[config.mk]
export PLATFORM = asap7
export DESIGN_NAME = mac_gated_pipe
export DESIGN_NICKNAME = d
export VERILOG_FILES = /design/src/rtl/mac_pkg.sv /design/src/rtl/mac_gated_pipe_clk_gate.sv /design/src/rtl/mac_gated_pipe.sv
export SDC_FILE = /design/constraint.sdc
export NUM_CORES = 1
export LEC_CHECK = 0
export BUFFER_PORTS_ARGS = -buffer_cell BUFx2_ASAP7_75t_R
export CAP_MARGIN = 0
export CORE_MARGIN = 1
export CORE_UTILIZATION = 60
export CORNER = BC
export CTS_CLUSTER_DIAMETER = 5
export DETAILED_ROUTE_END_ITERATION = 8
export PLACE_DENSITY = 0.86
export SLEW_MARGIN = 25
export SYNTH_ARGS = -nofsm -noshare
export SYNTH_HDL_FRONTEND = slang
export SYNTH_SLANG_ARGS = --single-unit
[constraint.sdc]
# times in ps, capacitances in fF
create_clock -name clk -period 518 [get_ports clk]
set_input_delay 51.8 -clock clk [delete_from_list [all_inputs] [get_ports clk]]
set_output_delay 51.8 -clock clk [all_outputs]
set_load 5 [all_outputs]
[src/rtl/mac_pkg.sv]
// Shared types and helpers for the gated multiply-accumulate pipeline:
// product width, accumulator saturation limits and the operand mode enum.
package mac_pkg;

    typedef enum logic {
        MAC_UNSIGNED = 1'b0,
        MAC_SIGNED   = 1'b1
    } mac_mode_e;

    // Widest accumulator the saturation helpers can describe.
    localparam int SAT_MAX_W = 256;

    function automatic int prod_w(input int a_w, input int b_w);
        return a_w + b_w;
    endfunction

    // Largest representable accumulator value, right-aligned in SAT_MAX_W bits.
    function automatic logic [SAT_MAX_W-1:0] sat_max(input int acc_w, input int signed_mode);
        logic [SAT_MAX_W-1:0] v;
        v = {SAT_MAX_W{1'b1}} >> (SAT_MAX_W - acc_w);
        if (signed_mode != 0) begin
            v = v >> 1;
        end
        return v;
    endfunction

    // Smallest representable accumulator value, right-aligned in SAT_MAX_W bits.
    function automatic logic [SAT_MAX_W-1:0] sat_min(input int acc_w, input int signed_mode);
        logic [SAT_MAX_W-1:0] v;
        v = '0;
        if (signed_mode != 0) begin
            v = SAT_MAX_W'(1) << (acc_w - 1);
        end
        return v;
    endfunction

endpackage

[src/rtl/mac_gated_pipe_clk_gate.sv]
// Glitch-free clock gate: the enable is captured by a latch that is transparent
// while clk is low, then ANDed with clk so it can only change while gclk is low.
module clk_gate (
    input  logic clk,
    input  logic en,
    output logic gclk
);

    logic en_lat;

    always_latch begin
        if (!clk) begin
            en_lat = en;
        end
    end

    assign gclk = clk & en_lat;

endmodule

[src/rtl/mac_gated_pipe.sv]
// Two-stage multiply-accumulate with a gated clock per stage, term counter and
// sticky overflow. Define MAC_SAT_EN to clamp the accumulator on overflow instead of wrapping.
module mac_gated_pipe
    import mac_pkg::*;
#(
    parameter int A_W    = 8,
    parameter int B_W    = 8,
    parameter int ACC_W  = 64,
    parameter int CNT_W  = 16,
    parameter int SIGNED = 0
) (
    input  logic             clk,
    input  logic             rst,
    input  logic             clr,
    input  logic             en,
    input  logic [A_W-1:0]   A,
    input  logic [B_W-1:0]   B,
    output logic [ACC_W-1:0] accum,
    output logic             acc_vld,
    output logic [CNT_W-1:0] term_cnt,
    output logic             ovf
);

    localparam int               P_W     = prod_w(A_W, B_W);
    localparam mac_mode_e        MODE    = (SIGNED != 0) ? MAC_SIGNED : MAC_UNSIGNED;
    localparam logic [CNT_W-1:0] CNT_MAX = '1;

`ifdef MAC_SAT_EN
    localparam logic [SAT_MAX_W-1:0] SAT_MAX_FULL = sat_max(ACC_W, SIGNED);
    localparam logic [SAT_MAX_W-1:0] SAT_MIN_FULL = sat_min(ACC_W, SIGNED);
    localparam logic [ACC_W-1:0]     SAT_MAX      = SAT_MAX_FULL[ACC_W-1:0];
    localparam logic [ACC_W-1:0]     SAT_MIN      = SAT_MIN_FULL[ACC_W-1:0];
`endif

    logic             gclk1;
    logic             gclk2;
    logic             gate1_en;
    logic             gate2_en;
    logic [P_W-1:0]   a_ext;
    logic [P_W-1:0]   b_ext;
    logic [P_W-1:0]   prod_next;
    logic [P_W-1:0]   prod_reg;
    logic             vld_s1;
    logic [ACC_W-1:0] prod_ext;
    logic [ACC_W-1:0] sum;
    logic             carry;
    logic             ovf_now;
    logic [ACC_W-1:0] accum_next;

    // rst is in both enables so reset always reaches the gated flops;
    // acc_vld keeps stage 2 clocked for one more edge so the pulse can fall.
    assign gate1_en = en | rst;
    assign gate2_en = vld_s1 | clr | rst | acc_vld;

    clk_gate u_gate1 (.clk(clk), .en(gate1_en), .gclk(gclk1));
    clk_gate u_gate2 (.clk(clk), .en(gate2_en), .gclk(gclk2));

    generate
        if (MODE == MAC_SIGNED) begin : g_signed
            assign a_ext    = P_W'($signed(A));
            assign b_ext    = P_W'($signed(B));
            assign prod_ext = ACC_W'($signed(prod_reg));
        end else begin : g_unsigned
            assign a_ext    = P_W'(A);
            assign b_ext    = P_W'(B);
            assign prod_ext = ACC_W'(prod_reg);
        end
    endgenerate

    // Operands are pre-extended to the full product width, so the low P_W
    // bits of the product are exact for both signed and unsigned operands.
    assign prod_next      = a_ext * b_ext;
    assign {carry, sum}   = {1'b0, accum} + {1'b0, prod_ext};

    always_comb begin
        ovf_now    = carry;
        accum_next = sum;
        if (MODE == MAC_SIGNED) begin
            ovf_now = (accum[ACC_W-1] == prod_ext[ACC_W-1]) && (sum[ACC_W-1] != accum[ACC_W-1]);
        end
`ifdef MAC_SAT_EN
        if (ovf_now) begin
            if (MODE == MAC_SIGNED && accum[ACC_W-1]) begin
                accum_next = SAT_MIN;
            end else begin
                accum_next = SAT_MAX;
            end
        end
`endif
    end

    always_ff @(posedge gclk1) begin
        if (rst) begin
            prod_reg <= '0;
        end else begin
            prod_reg <= prod_next;
        end
    end

    // The stage-1 valid runs on the free clock: gclk1 stops when en drops,
    // and the valid must fall on exactly that edge.
    always_ff @(posedge clk) begin
        if (rst) begin
            vld_s1 <= 1'b0;
        end else begin
            vld_s1 <= en;
        end
    end

    always_ff @(posedge gclk2) begin
        if (rst || clr) begin
            accum    <= '0;
            acc_vld  <= 1'b0;
            term_cnt <= '0;
            ovf      <= 1'b0;
        end else if (vld_s1) begin
            accum   <= accum_next;
            acc_vld <= 1'b1;
            if (term_cnt != CNT_MAX) begin
                term_cnt <= term_cnt + CNT_W'(1);
            end
            if (ovf_now) begin
                ovf <= 1'b1;
            end
        end else begin
            acc_vld <= 1'b0;
        end
    end

endmodule

==> qor.yml, run 1 <==
worst-r2r-setup-slack_ps: 155
synth_top_area_cell: "DFFHQNx1"
worst_pin_slew_ps: 155.9
cts_setup_buffers: 0
leakagePower_nw: 82.81
routabilityCongestion: 0.5693
diodes: 0
startpoint: "B[7]"
slew_viol_final: 0
critPathTopFamily: "compound AO/OA/AOI/OAI gates"
fp.dieH_um: 15.36
hold_violations: 0
ff2ff_path_depth: 3
synth_warnings: 1
p_total_mw: 0.9745
portBuffers: 101
dr_wl_m3_um: 903
synthAdderAreaFrac_pct: 9.362
power.density_nw_per_um2: 8219
synth_cell_type_count: 45
slew_headroom_pct: 51.28
synth_xor_area_share_pct: 12.14
yosys.area_share.simple_pct: 28.17
clk_latency_ps: 97
fp-row-count: 49
drc: 0
grt_max_degree: 75
clock.fmax_mhz: 2383
core-area_um2: 175.7
clk_pin_slew_ps: 23
status: "completed"
synth_top_area_share_pct: 26.94
first_pass_iters: 4
async_reset_ff_share_pct: 0
placed_cells: 1033
hp-start: "rst"
synth_comb_area_leader: "simple AND/OR/NAND/NOR gates"
cts_tree: "built"
syn_area_per_cell_um2: 0.1229
routed_wl_um: 1789
place_ws_ps: 7.242
setup_tns_ps: 0
path_depth: 18
max_cap_violations: 0
cp_cell_sequence: "BUFx2 -> AND2x2 -> XNOR2x2 -> XNOR2x2 -> FAx1 -> INVx1 -> FAx1 -> INVx1 -> FAx1 -> OA211x2 -> AO21x1 -> OA22x2 -> OA22x2 -> OA21x2 -> OA21x2 -> OA22x2 -> AO21x1 -> AOI21x1"
syn_inst: 872
initial_core_util_pct: 60.97
ys_top_cells_by_count: "INVx1 (138), DFFHQNx1 (99), AND2x2 (98)"
die_w_um: 15.36
crit_end: "prod_reg[15]"
crit_path_max_incr_delay_ps: 76
area_growth_pct: 10.66
routedWlPerCell_um: 1.667
largest_register_ffs: 64
syn_nets: 927
worstPathRequired_ps: 594
die-area_um2: 236.0
cts_resized: 0
cp_num_buf_inv: 3
crit_fanout: 10
rsz0062_at_grt: "no"
grt_pass1_wl_um: 3014
synthTopCellsByArea: "DFFHQNx1 (27%), XNOR2x2 (9.7%), AND2x2 (8.0%), FAx1 (6.7%), INVx1 (5.6%)"
path_class: "input port to flip-flop"
avgViaCountPerCell: 6.868
grt_pass1_vias: 6988
worst_slack_ps: 98.36
dp_hpwl_um: 1408
synth-main-ff-cell: "DFFHQNx1"
grt_overflow_total: 0
clock_skew_ps: 15.60
synth.most_common_cell: "INVx1"
cpMaxStageDelayCell: "FAx1"
r2r_end: "u_gate2.en_lat"
crit-reg2reg-launch: "vld_s1"
synth-compound-area-share_pct: 14.08
yosys_register_bits: 101
final.period_utilization_pct: 81.01
drive_gt1_share_pct: 44.72
ios: 102
critPathCaptureType: "flip-flop"
setup_viol_count_final: 0
postRouteAntennaNets: 0
wl_m4_um: 188
cp_data_arrival_time_ps: 495
startpoint_type: "input port"
fin_nets: 1023
min_period_ps: 419.6
via_count: 7369
hold_path_class: "input port to flip-flop"
wl_m2_um: 640
irDropWorstVdd_mv: 2.678
synth.cell_area_um2: 107.1
first_iter_violations: 189
final_cells: 1073
grt.total_usage_pct: 9.542
## cells by family after synthesis
kind of cell               count (synthesis)
buffers and inverters                    179
DFF                                       99
latches                                    2
xor gates and xnor gates                  81
adders and majority gates                 57
and+or+nand+nor                          330
AOI/OAI and AO/OA                        124
## what timing repair did
item	CTS	global route
endpoints found under the hold margin	16	0
setup endpoints to repair	0	0
hold buffers	10	0
## per-layer routing
layer | global-route usage [%] | part of all wire [%]
M7 | 0 | 0
M6 | 0 | 0
M3 | 20.09 | 50
M5 | 2.480 | 3.2
M2 | 20.80 | 36
M4 | 2.880 | 11
## worst min-delay path by stage
stage / endpoint / slack (ps) / depth (start not counted)
2_1_floorplan: clock gate / 17 / 0
3_3_place_gp: clock gate / 17 / 0
3_5_place_dp: clock gate / 17 / 0
4_1_cts: accum[8] / 4 / 4
5_1_grt: accum[8] / 3 / 4
6_report: ovf / 4 / 4
## power breakdown
| part | switching (mW) | internal [mW] |
|---|---|---|
| clock | 0.110 | 0.132 |
| combinational | 0.184 | 0.250 |
| sequential | 0.0250 | 0.273 |
## cells in the final DEF, fill, tap and decap left out, drive strengths merged, types with 16 or more instances in the layout
cell type / instances
INV: 142
BUF: 139
AND2: 100
DFFHQN: 99
XNOR2: 65
OR3: 53
AND3: 49
OAI21: 36
FA: 35
OR2: 32
NAND2: 30
NOR2: 26
OR4: 23
MAJ: 22
OA21: 19
OA211: 16
XOR2: 16
## layout make-up
type,instances,area (um^2)
clock buffers,25,2.887
well taps,98,2.858
multi-input cells,592,68.31
fillers,882,57.18
repair buffers,114,8.354
inverters,138,6.036
flip-flops and latches,101,29.31
clock inverters,5,0.8165
## per-stage QoR
step                      util (%)  hold WS (ps)  area, um^2
after detailed placement     64.94         17.33       114.1
after floorplan                  -         17.28       107.1
after global routing         67.46         2.962       118.6
final                        67.46         4.498       118.6
after CTS                    67.46         3.696       118.6
after global placement       64.94         17.44       114.1
## worst register-to-register path, delay by kind of cell, from the launching register on
family / cells / stage delay (ps)
DFF: 1 / 34
and+or+nand+nor: 1 / 33
buffers and inverters: 2 / 41
No activity file was read; power rests on OpenSTA's default activity.
==> run 2: changes to the inputs <==
--- a/config.mk
+++ b/config.mk
@@ -5,6 +5,7 @@
 export SDC_FILE = /design/constraint.sdc
 export NUM_CORES = 1
 export LEC_CHECK = 0
+export ABC_AREA = 1
 export BUFFER_PORTS_ARGS = -buffer_cell BUFx2_ASAP7_75t_R
 export CAP_MARGIN = 0
 export CORE_MARGIN = 1
==> constraint.sdc (replaced) <==
# times in ps, capacitances in fF
create_clock -name clk -period 396 [get_ports clk]
set_input_delay 39.6 -clock clk [delete_from_list [all_inputs] [get_ports clk]]
set_output_delay 39.6 -clock clk [all_outputs]
set_load 5 [all_outputs]
==> run 2 against run 1 <==
- combinational power rose by 45%
- sequential power rose by 25%
- clock power rose by 46%
- clock skew rose by 0.48 ps
- core utilization rose by 4.6 points
- final cell count rose by 14%
- clock-buffer cell count rose by 3
==> qor.yml, run 2 <==
dr_wl_m3_um: 1029  # was 903 um
clk_latency_ps: 97  # about the same
grt_max_degree: 54  # was 75
cts_setup_buffers: 0  # unchanged
drive_gt1_share_pct: 38.19  # was 44.72%
via_count: 7935  # was 7,369
grt_overflow_total: 0  # unchanged
synth_cell_type_count: 40  # was 45
syn_inst: 953  # was 872
path_class: "input port to flip-flop"  # unchanged
min_period_ps: 335.6
cpMaxStageDelayCell: "FAx1"  # unchanged
placed_cells: 1182  # was 1,033
hold_violations: 0  # unchanged
worst_pin_slew_ps: 160.7  # was 155.9 ps
cp_num_buf_inv: 4  # was 3
fp-row-count: 49  # unchanged
ys_top_cells_by_count: "INVx1 (175), DFFHQNx1 (99), AND2x2 (98)"  # was INVx1 (138), DFFHQNx1 (99), AND2x2 (98)
die_w_um: 15.57  # was 15.36 um
grt_pass1_vias: 7854  # was 6,988
avgViaCountPerCell: 6.483  # was 6.868
clk_pin_slew_ps: 13  # was 23 ps
rsz0062_at_grt: "no"  # unchanged
routedWlPerCell_um: 1.609  # was 1.667 um
fin_util_pct: 72.07  # was 67.46%
synth.most_common_cell: "INVx1"  # unchanged
startpoint_type: "input port"  # unchanged
grt_pass1_wl_um: 3323  # was 3014 um
core-area_um2: 178.6  # was 175.7 um^2
async_reset_ff_share_pct: 0  # unchanged
status: "completed"  # unchanged
synthTopCellsByArea: "DFFHQNx1 (26%), AND2x2 (7.8%), NOR2x1 (7.2%), NAND2x1 (7.1%), INVx1 (6.9%)"  # was DFFHQNx1 (27%), XNOR2x2 (9.7%), AND2x2 (8.0%), FAx1 (6.7%), INVx1 (5.6%)
top_layer: "M5"  # unchanged
clock_skew_ps: 16.08  # was 15.60 ps
fillers: 893  # was 882
slew_headroom_pct: 49.78  # was 51.28%
cp_cell_sequence: "BUFx2 -> AND2x4 -> XOR2x2 -> AO32x1 -> FAx1 -> INVx1 -> FAx1 -> INVx1 -> FAx1 -> BUFx3 -> NAND2x1 -> NAND2x2 -> NOR2x1 -> NAND2x1 -> NAND2x1 -> NAND2x1 -> AOI21x1 -> AOI21x1 -> OR2x6 -> AOI21x1 -> AND2x2 -> NOR2x1"  # was BUFx2 -> AND2x2 -> XNOR2x2 -> XNOR2x2 -> FAx1 -> INVx1 -> FAx1 -> INVx1 -> FAx1 -> OA211x2 -> AO21x1 -> OA22x2 -> OA22x2 -> OA21x2 -> OA21x2 -> OA22x2 -> AO21x1 -> AOI21x1
synth_top_area_share_pct: 26.14  # was 26.94%
synth-main-ff-cell: "DFFHQNx1"  # unchanged
cp_data_arrival_time_ps: 413  # was 495 ps
irDropWorstVdd_mv: 4.374  # was 2.678 mV
setup_tns_ps: 0  # unchanged
final_cells: 1224  # was 1,073
worstPathRequired_ps: 474  # was 594 ps
yosys_register_bits: 101  # unchanged
max_cap_violations: 0  # unchanged
critPathCaptureType: "flip-flop"  # unchanged
syn_area_per_cell_um2: 0.1159  # was 0.1229 um^2
postRouteAntennaNets: 0  # unchanged
synth_top_area_cell: "DFFHQNx1"  # unchanged
synth.cell_area_um2: 110.4  # was 107.1 um^2
crit_fanout: 6  # was 10
crit_path_max_incr_delay_ps: 37  # was 76 ps
critPathTopFamily: "simple AND/OR/NAND/NOR gates"  # was compound AO/OA/AOI/OAI gates
syn_nets: 1008  # was 927
seqCellArea_um2: 29.31  # unchanged
power.density_nw_per_um2: 10550  # was 8219 nW/um^2
multi_input_area_um2: 71.33  # was 68.31 um^2
area_growth_pct: 16.54  # was 10.66%
die-area_um2: 242.3  # was 236.0 um^2
fin_nets: 1174  # was 1,023
ios: 102  # unchanged
final.period_utilization_pct: 84.75
cp_common_cell: "NAND2x1"
setup_viol_count_final: 0  # unchanged
hold_path_class: "input port to latch"  # was input port to flip-flop
routed_wl_um: 1969  # was 1789 um
final_cell_mix: "INVx1 (175), BUFx2 (115), DFFHQNx1 (99), AND2x2 (94), NOR2x1 (91)"  # was INVx1 (138), BUFx2 (112), DFFHQNx1 (99), AND2x2 (98), XNOR2x2 (65)
routabilityCongestion: 0.6067  # was 0.5693
leakagePower_nw: 87.82  # was 82.81 nW
wl_m4_um: 177  # was 188 um
dp_hpwl_um: 1635  # was 1408 um
worst-r2r-setup-slack_ps: 100  # was 155 ps
largest_register_ffs: 64  # unchanged
fp.dieH_um: 15.57  # was 15.36 um
clock.fmax_mhz: 2980
synth_warnings: 1  # unchanged
first_pass_iters: 4  # unchanged
portBuffers: 101  # unchanged
cts_resized: 0  # unchanged
wl_m2_um: 689  # was 640 um
grt.total_usage_pct: 10.04  # was 9.542%
diodes: 0  # unchanged
first_iter_violations: 100  # was 189
layout_commonest_cell: "INVx1"  # unchanged
cts_tree: "built"  # unchanged
initial_core_util_pct: 61.84  # was 60.97%
slew_viol_final: 0  # unchanged
drc: 0  # unchanged
holdBufCountCts: 12  # was 10
[run 2: final timing paths]
kind | start | end | cells after the start
setup / recovery | A[1] | prod_reg[14] | 22
hold / removal | en | u_gate1.en_lat | 5
setup reg to reg | vld_s1 | u_gate2.en_lat | 3
hold reg to reg | accum[63] | accum[63] | 1
max in group gated | u_gate2.en_lat | clock gate | 0
min in group gated | u_gate1.en_lat | clock gate | 0
[run 2: area by class of cell]
cell class / instances / share of cell area, %
clock buffer: 28 / 2.911
multi-input combinational: 647 / 55.41
inverter: 179 / 6.174
clock inverter: 2 / 0.1699
timing repair buffer: 169 / 10.34
tap: 98 / 2.220
sequential: 101 / 22.77
[run 2: per-stage QoR]
step	setup slack, ps	hold slack, ps	cell area, um^2	power, mW
5_1_grt	41.93	4.858	128.7	1.400
4_1_cts	58.11	3.286	128.7	1.361
2_1_floorplan	-16.96	17.28	111.2	0.9628
3_5_place_dp	-34.18	17.33	123.9	1.084
6_report	60.38	3.622	128.7	1.357
3_3_place_gp	-25.98	17.37	123.9	1.077
[run 2: logic make-up (layout without fill, tap and decap cells)]
| family | after synthesis | count (layout) | share of synthesized area [%] |
|---|---|---|---|
| AND/OR/NAND/NOR | 408 | 408 | 34.71 |
| flip-flops | 99 | 99 | 26.14 |
| buffers and inverters | 205 | 378 | 9.201 |
| AO/OA/AOI/OAI | 145 | 145 | 14.56 |
| XOR/XNOR | 57 | 57 | 8.290 |
| adder cells (fa/ha/maj) | 37 | 37 | 6.706 |
| latches | 2 | 2 | 0.3960 |
[run 2: metal layers]
layer  vias up  global-route usage [%]
M6           0                       0
M3         395                   22.14
M1        3199                       -
M5           0                   3.191
M4          78                   1.843
M7           -                       0
M2        4263                   21.22
[run 2: tightest hold or removal path: cells and delay by family]
kind | cells | cell delay, ps
buf+inv | 4 | 42
simple gates | 1 | 6
[run 2: power breakdown]
part           switching [mW]  leakage, nW  internal [mW]
Sequential             0.0169         16.6          0.356
Combinational           0.307         67.9          0.324
Clock                   0.134         3.38          0.219
==> run 3: changes to the inputs <==
==> constraint.sdc (replaced) <==
# times in ps, capacitances in fF
create_clock -name clk -period 340 [get_ports clk]
set_input_delay 34 -clock clk [delete_from_list [all_inputs] [get_ports clk]]
set_output_delay 34 -clock clk [all_outputs]
set_load 5 [all_outputs]
==> run 3 against run 2 <==
- clock power is 5% lower
- critical path depth stayed put
- global-route usage is 0.21 points lower
- clock-buffer cell count is 1 lower
- core utilization is 0.28 points higher
- register-to-register slack worse by 46 ps
- sequential power is 16% higher
- final cell count is 0.82% higher
- non-clock buffer count is 12 higher
- first-iteration DRC count is 35% higher
- die area stayed put
==> qor.yml, run 3 (synthesis results as in run 2) <==
status: "completed"  # unchanged
dr_wl_m3_um: 1028  # was 1029 um
grt_pass1_wl_um: 3255  # was 3323 um
layout_commonest_cell: "INVx1"  # unchanged
leakagePower_nw: 88.54  # was 87.82 nW
die-area_um2: 242.3  # unchanged
first_pass_iters: 4  # unchanged
routabilityCongestion: 0.6035  # was 0.6067
cts_tree: "built"  # unchanged
wl_m4_um: 159  # was 177 um
fin_nets: 1186  # was 1,174
clock_skew_ps: 14.57  # was 16.08 ps
startpoint_type: "input port"  # unchanged
first_iter_violations: 135  # was 100
critPathCaptureType: "flip-flop"  # unchanged
worst_pin_slew_ps: 119.4  # was 160.7 ps
via_count: 7793  # was 7,935
portBuffers: 101  # unchanged
drive_gt1_share_pct: 38.91  # was 38.19%
drc: 0  # unchanged
worstPathRequired_ps: 417  # was 474 ps
crit_fanout: 5  # was 6
diodes: 0  # unchanged
grt.total_usage_pct: 9.822  # was 10.04%
routedWlPerCell_um: 1.536  # was 1.609 um
die_w_um: 15.57  # unchanged
largest_register_ffs: 64  # unchanged
area_growth_pct: 16.99  # was 16.54%
clk_latency_ps: 95  # was 97 ps
irDropWorstVdd_mv: 3.933  # was 4.374 mV
power.density_nw_per_um2: 11650  # was 10,550 nW/um^2
grt_pass1_vias: 7767  # was 7,854
avgViaCountPerCell: 6.315  # was 6.483
cp_data_arrival_time_ps: 403  # was 413 ps
hold_violations: 0  # unchanged
routed_wl_um: 1896  # was 1969 um
max_cap_violations: 0  # unchanged
initial_core_util_pct: 61.84  # unchanged
fp-row-count: 49  # unchanged
hold_path_class: "input port to flip-flop"  # was input port to latch
clk_pin_slew_ps: 18  # was 13 ps
slew_viol_final: 0  # unchanged
clock.fmax_mhz: 3071
slew_headroom_pct: 62.68  # was 49.78%
core-area_um2: 178.6  # unchanged
grt_max_degree: 54  # unchanged
min_period_ps: 325.6
fp.dieH_um: 15.57  # unchanged
wl_m2_um: 650  # was 689 um
fillers: 919  # was 893
final_cell_mix: "INVx1 (174), BUFx2 (114), DFFHQNx1 (99), NOR2x1 (90)"  # was INVx1 (175), BUFx2 (115), DFFHQNx1 (99), AND2x2 (94), NOR2x1 (91)
design_area_um2: 129.2  # was 128.7 um^2
setup_viol_count_final: 0  # unchanged
final.period_utilization_pct: 95.78
postRouteAntennaNets: 0  # unchanged
path_class: "input port to flip-flop"  # unchanged
dp_hpwl_um: 1609  # was 1635 um
ios: 102  # unchanged
placedInstanceArea_um2: 124.8  # was 123.9 um^2
fin_util_pct: 72.34  # was 72.07%
grt_overflow_total: 0  # unchanged
[run 3: cell count changes in the layout (fill, tap and decap cells not counted), moves of 2 or more]
cell,delta
BUFx3,+15
AND2x2,-5
AND2x4,+5
BUFx12,-2
BUFx4f,+2
BUFx6f,-2
[run 3: final timing paths]
check	start	end	slack, ps	cells past startpoint
setup / recovery	B[3]	prod_reg[14]	14	22
hold / removal	clr	accum[15]	3	6
setup reg to reg	accum[3]	accum[52]	54	13
min in group gated	u_gate1.en_lat	clock gate	74	0
max in group gated	u_gate2.en_lat	clock gate	81	0
hold reg to reg	accum[42]	accum[42]	37	1
[run 3: metal layers]
metal / share of wire [%] / track usage (%)
M6: 0 / 0
M7: 0 / 0
M3: 54 / 22.39
M4: 8.4 / 1.908
M5: 3.0 / 2.553
M2: 34 / 20.35
[run 3: per-stage QoR]
step	setup TNS [ps]	setup WS, ps	hold WS, ps	instances	total power [mW]
3_3_place_gp	-453.1	-75.84	17.40	1190	1.249
3_5_place_dp	-503.8	-81.45	17.67	1190	1.259
5_1_grt	-1.356	-1.356	1.881	1234	1.558
4_1_cts	0	11.17	2.060	1232	1.507
2_1_floorplan	-306.8	-67.32	17.28	953	1.128
6_report	0	14.35	3.034	1234	1.506
[run 3: repair_timing]
item                                    4_1_cts  5_1_grt
endpoints found under the setup margin        0        3
setup buffers                                 0        2
resized for setup                             0        3
hold endpoints to repair                     28        1
hold buffers                                 14        1
[run 3: layout make-up]
class	instances	area, um^2	share of cell area, %
clock inverters	1	0.07290	0.05642
clock buffers	27	3.076	2.381
inverters	179	7.961	6.161
flip-flops and latches	101	29.31	22.68
multi-input cells	647	71.68	55.47
repair buffers	181	14.26	11.04
well taps	98	2.858	2.212
[run 3: critical path, cell delays in order]
cell     delay, ps
BUFx2           17
AND2x4          16
XOR2x2          24
AO32x1          23
FAx1            30
INVx1           14
FAx1            30
INVx1           14
FAx1            36
BUFx3           18
NAND2x1         10
NAND2x2         11
NOR2x1          11
NAND2x1         14
NAND2x1         10
NAND2x1         14
AOI21x1         13
AOI21x1         13
OR2x6           18
AOI21x1          8
AND2x2          17
NOR2x1           7
[run 3: report_power, final]
part	leakage, nW	switching [mW]	internal, mW
registers	16.6	0.0177	0.415
logic	69.4	0.356	0.380
clock network	2.54	0.139	0.198
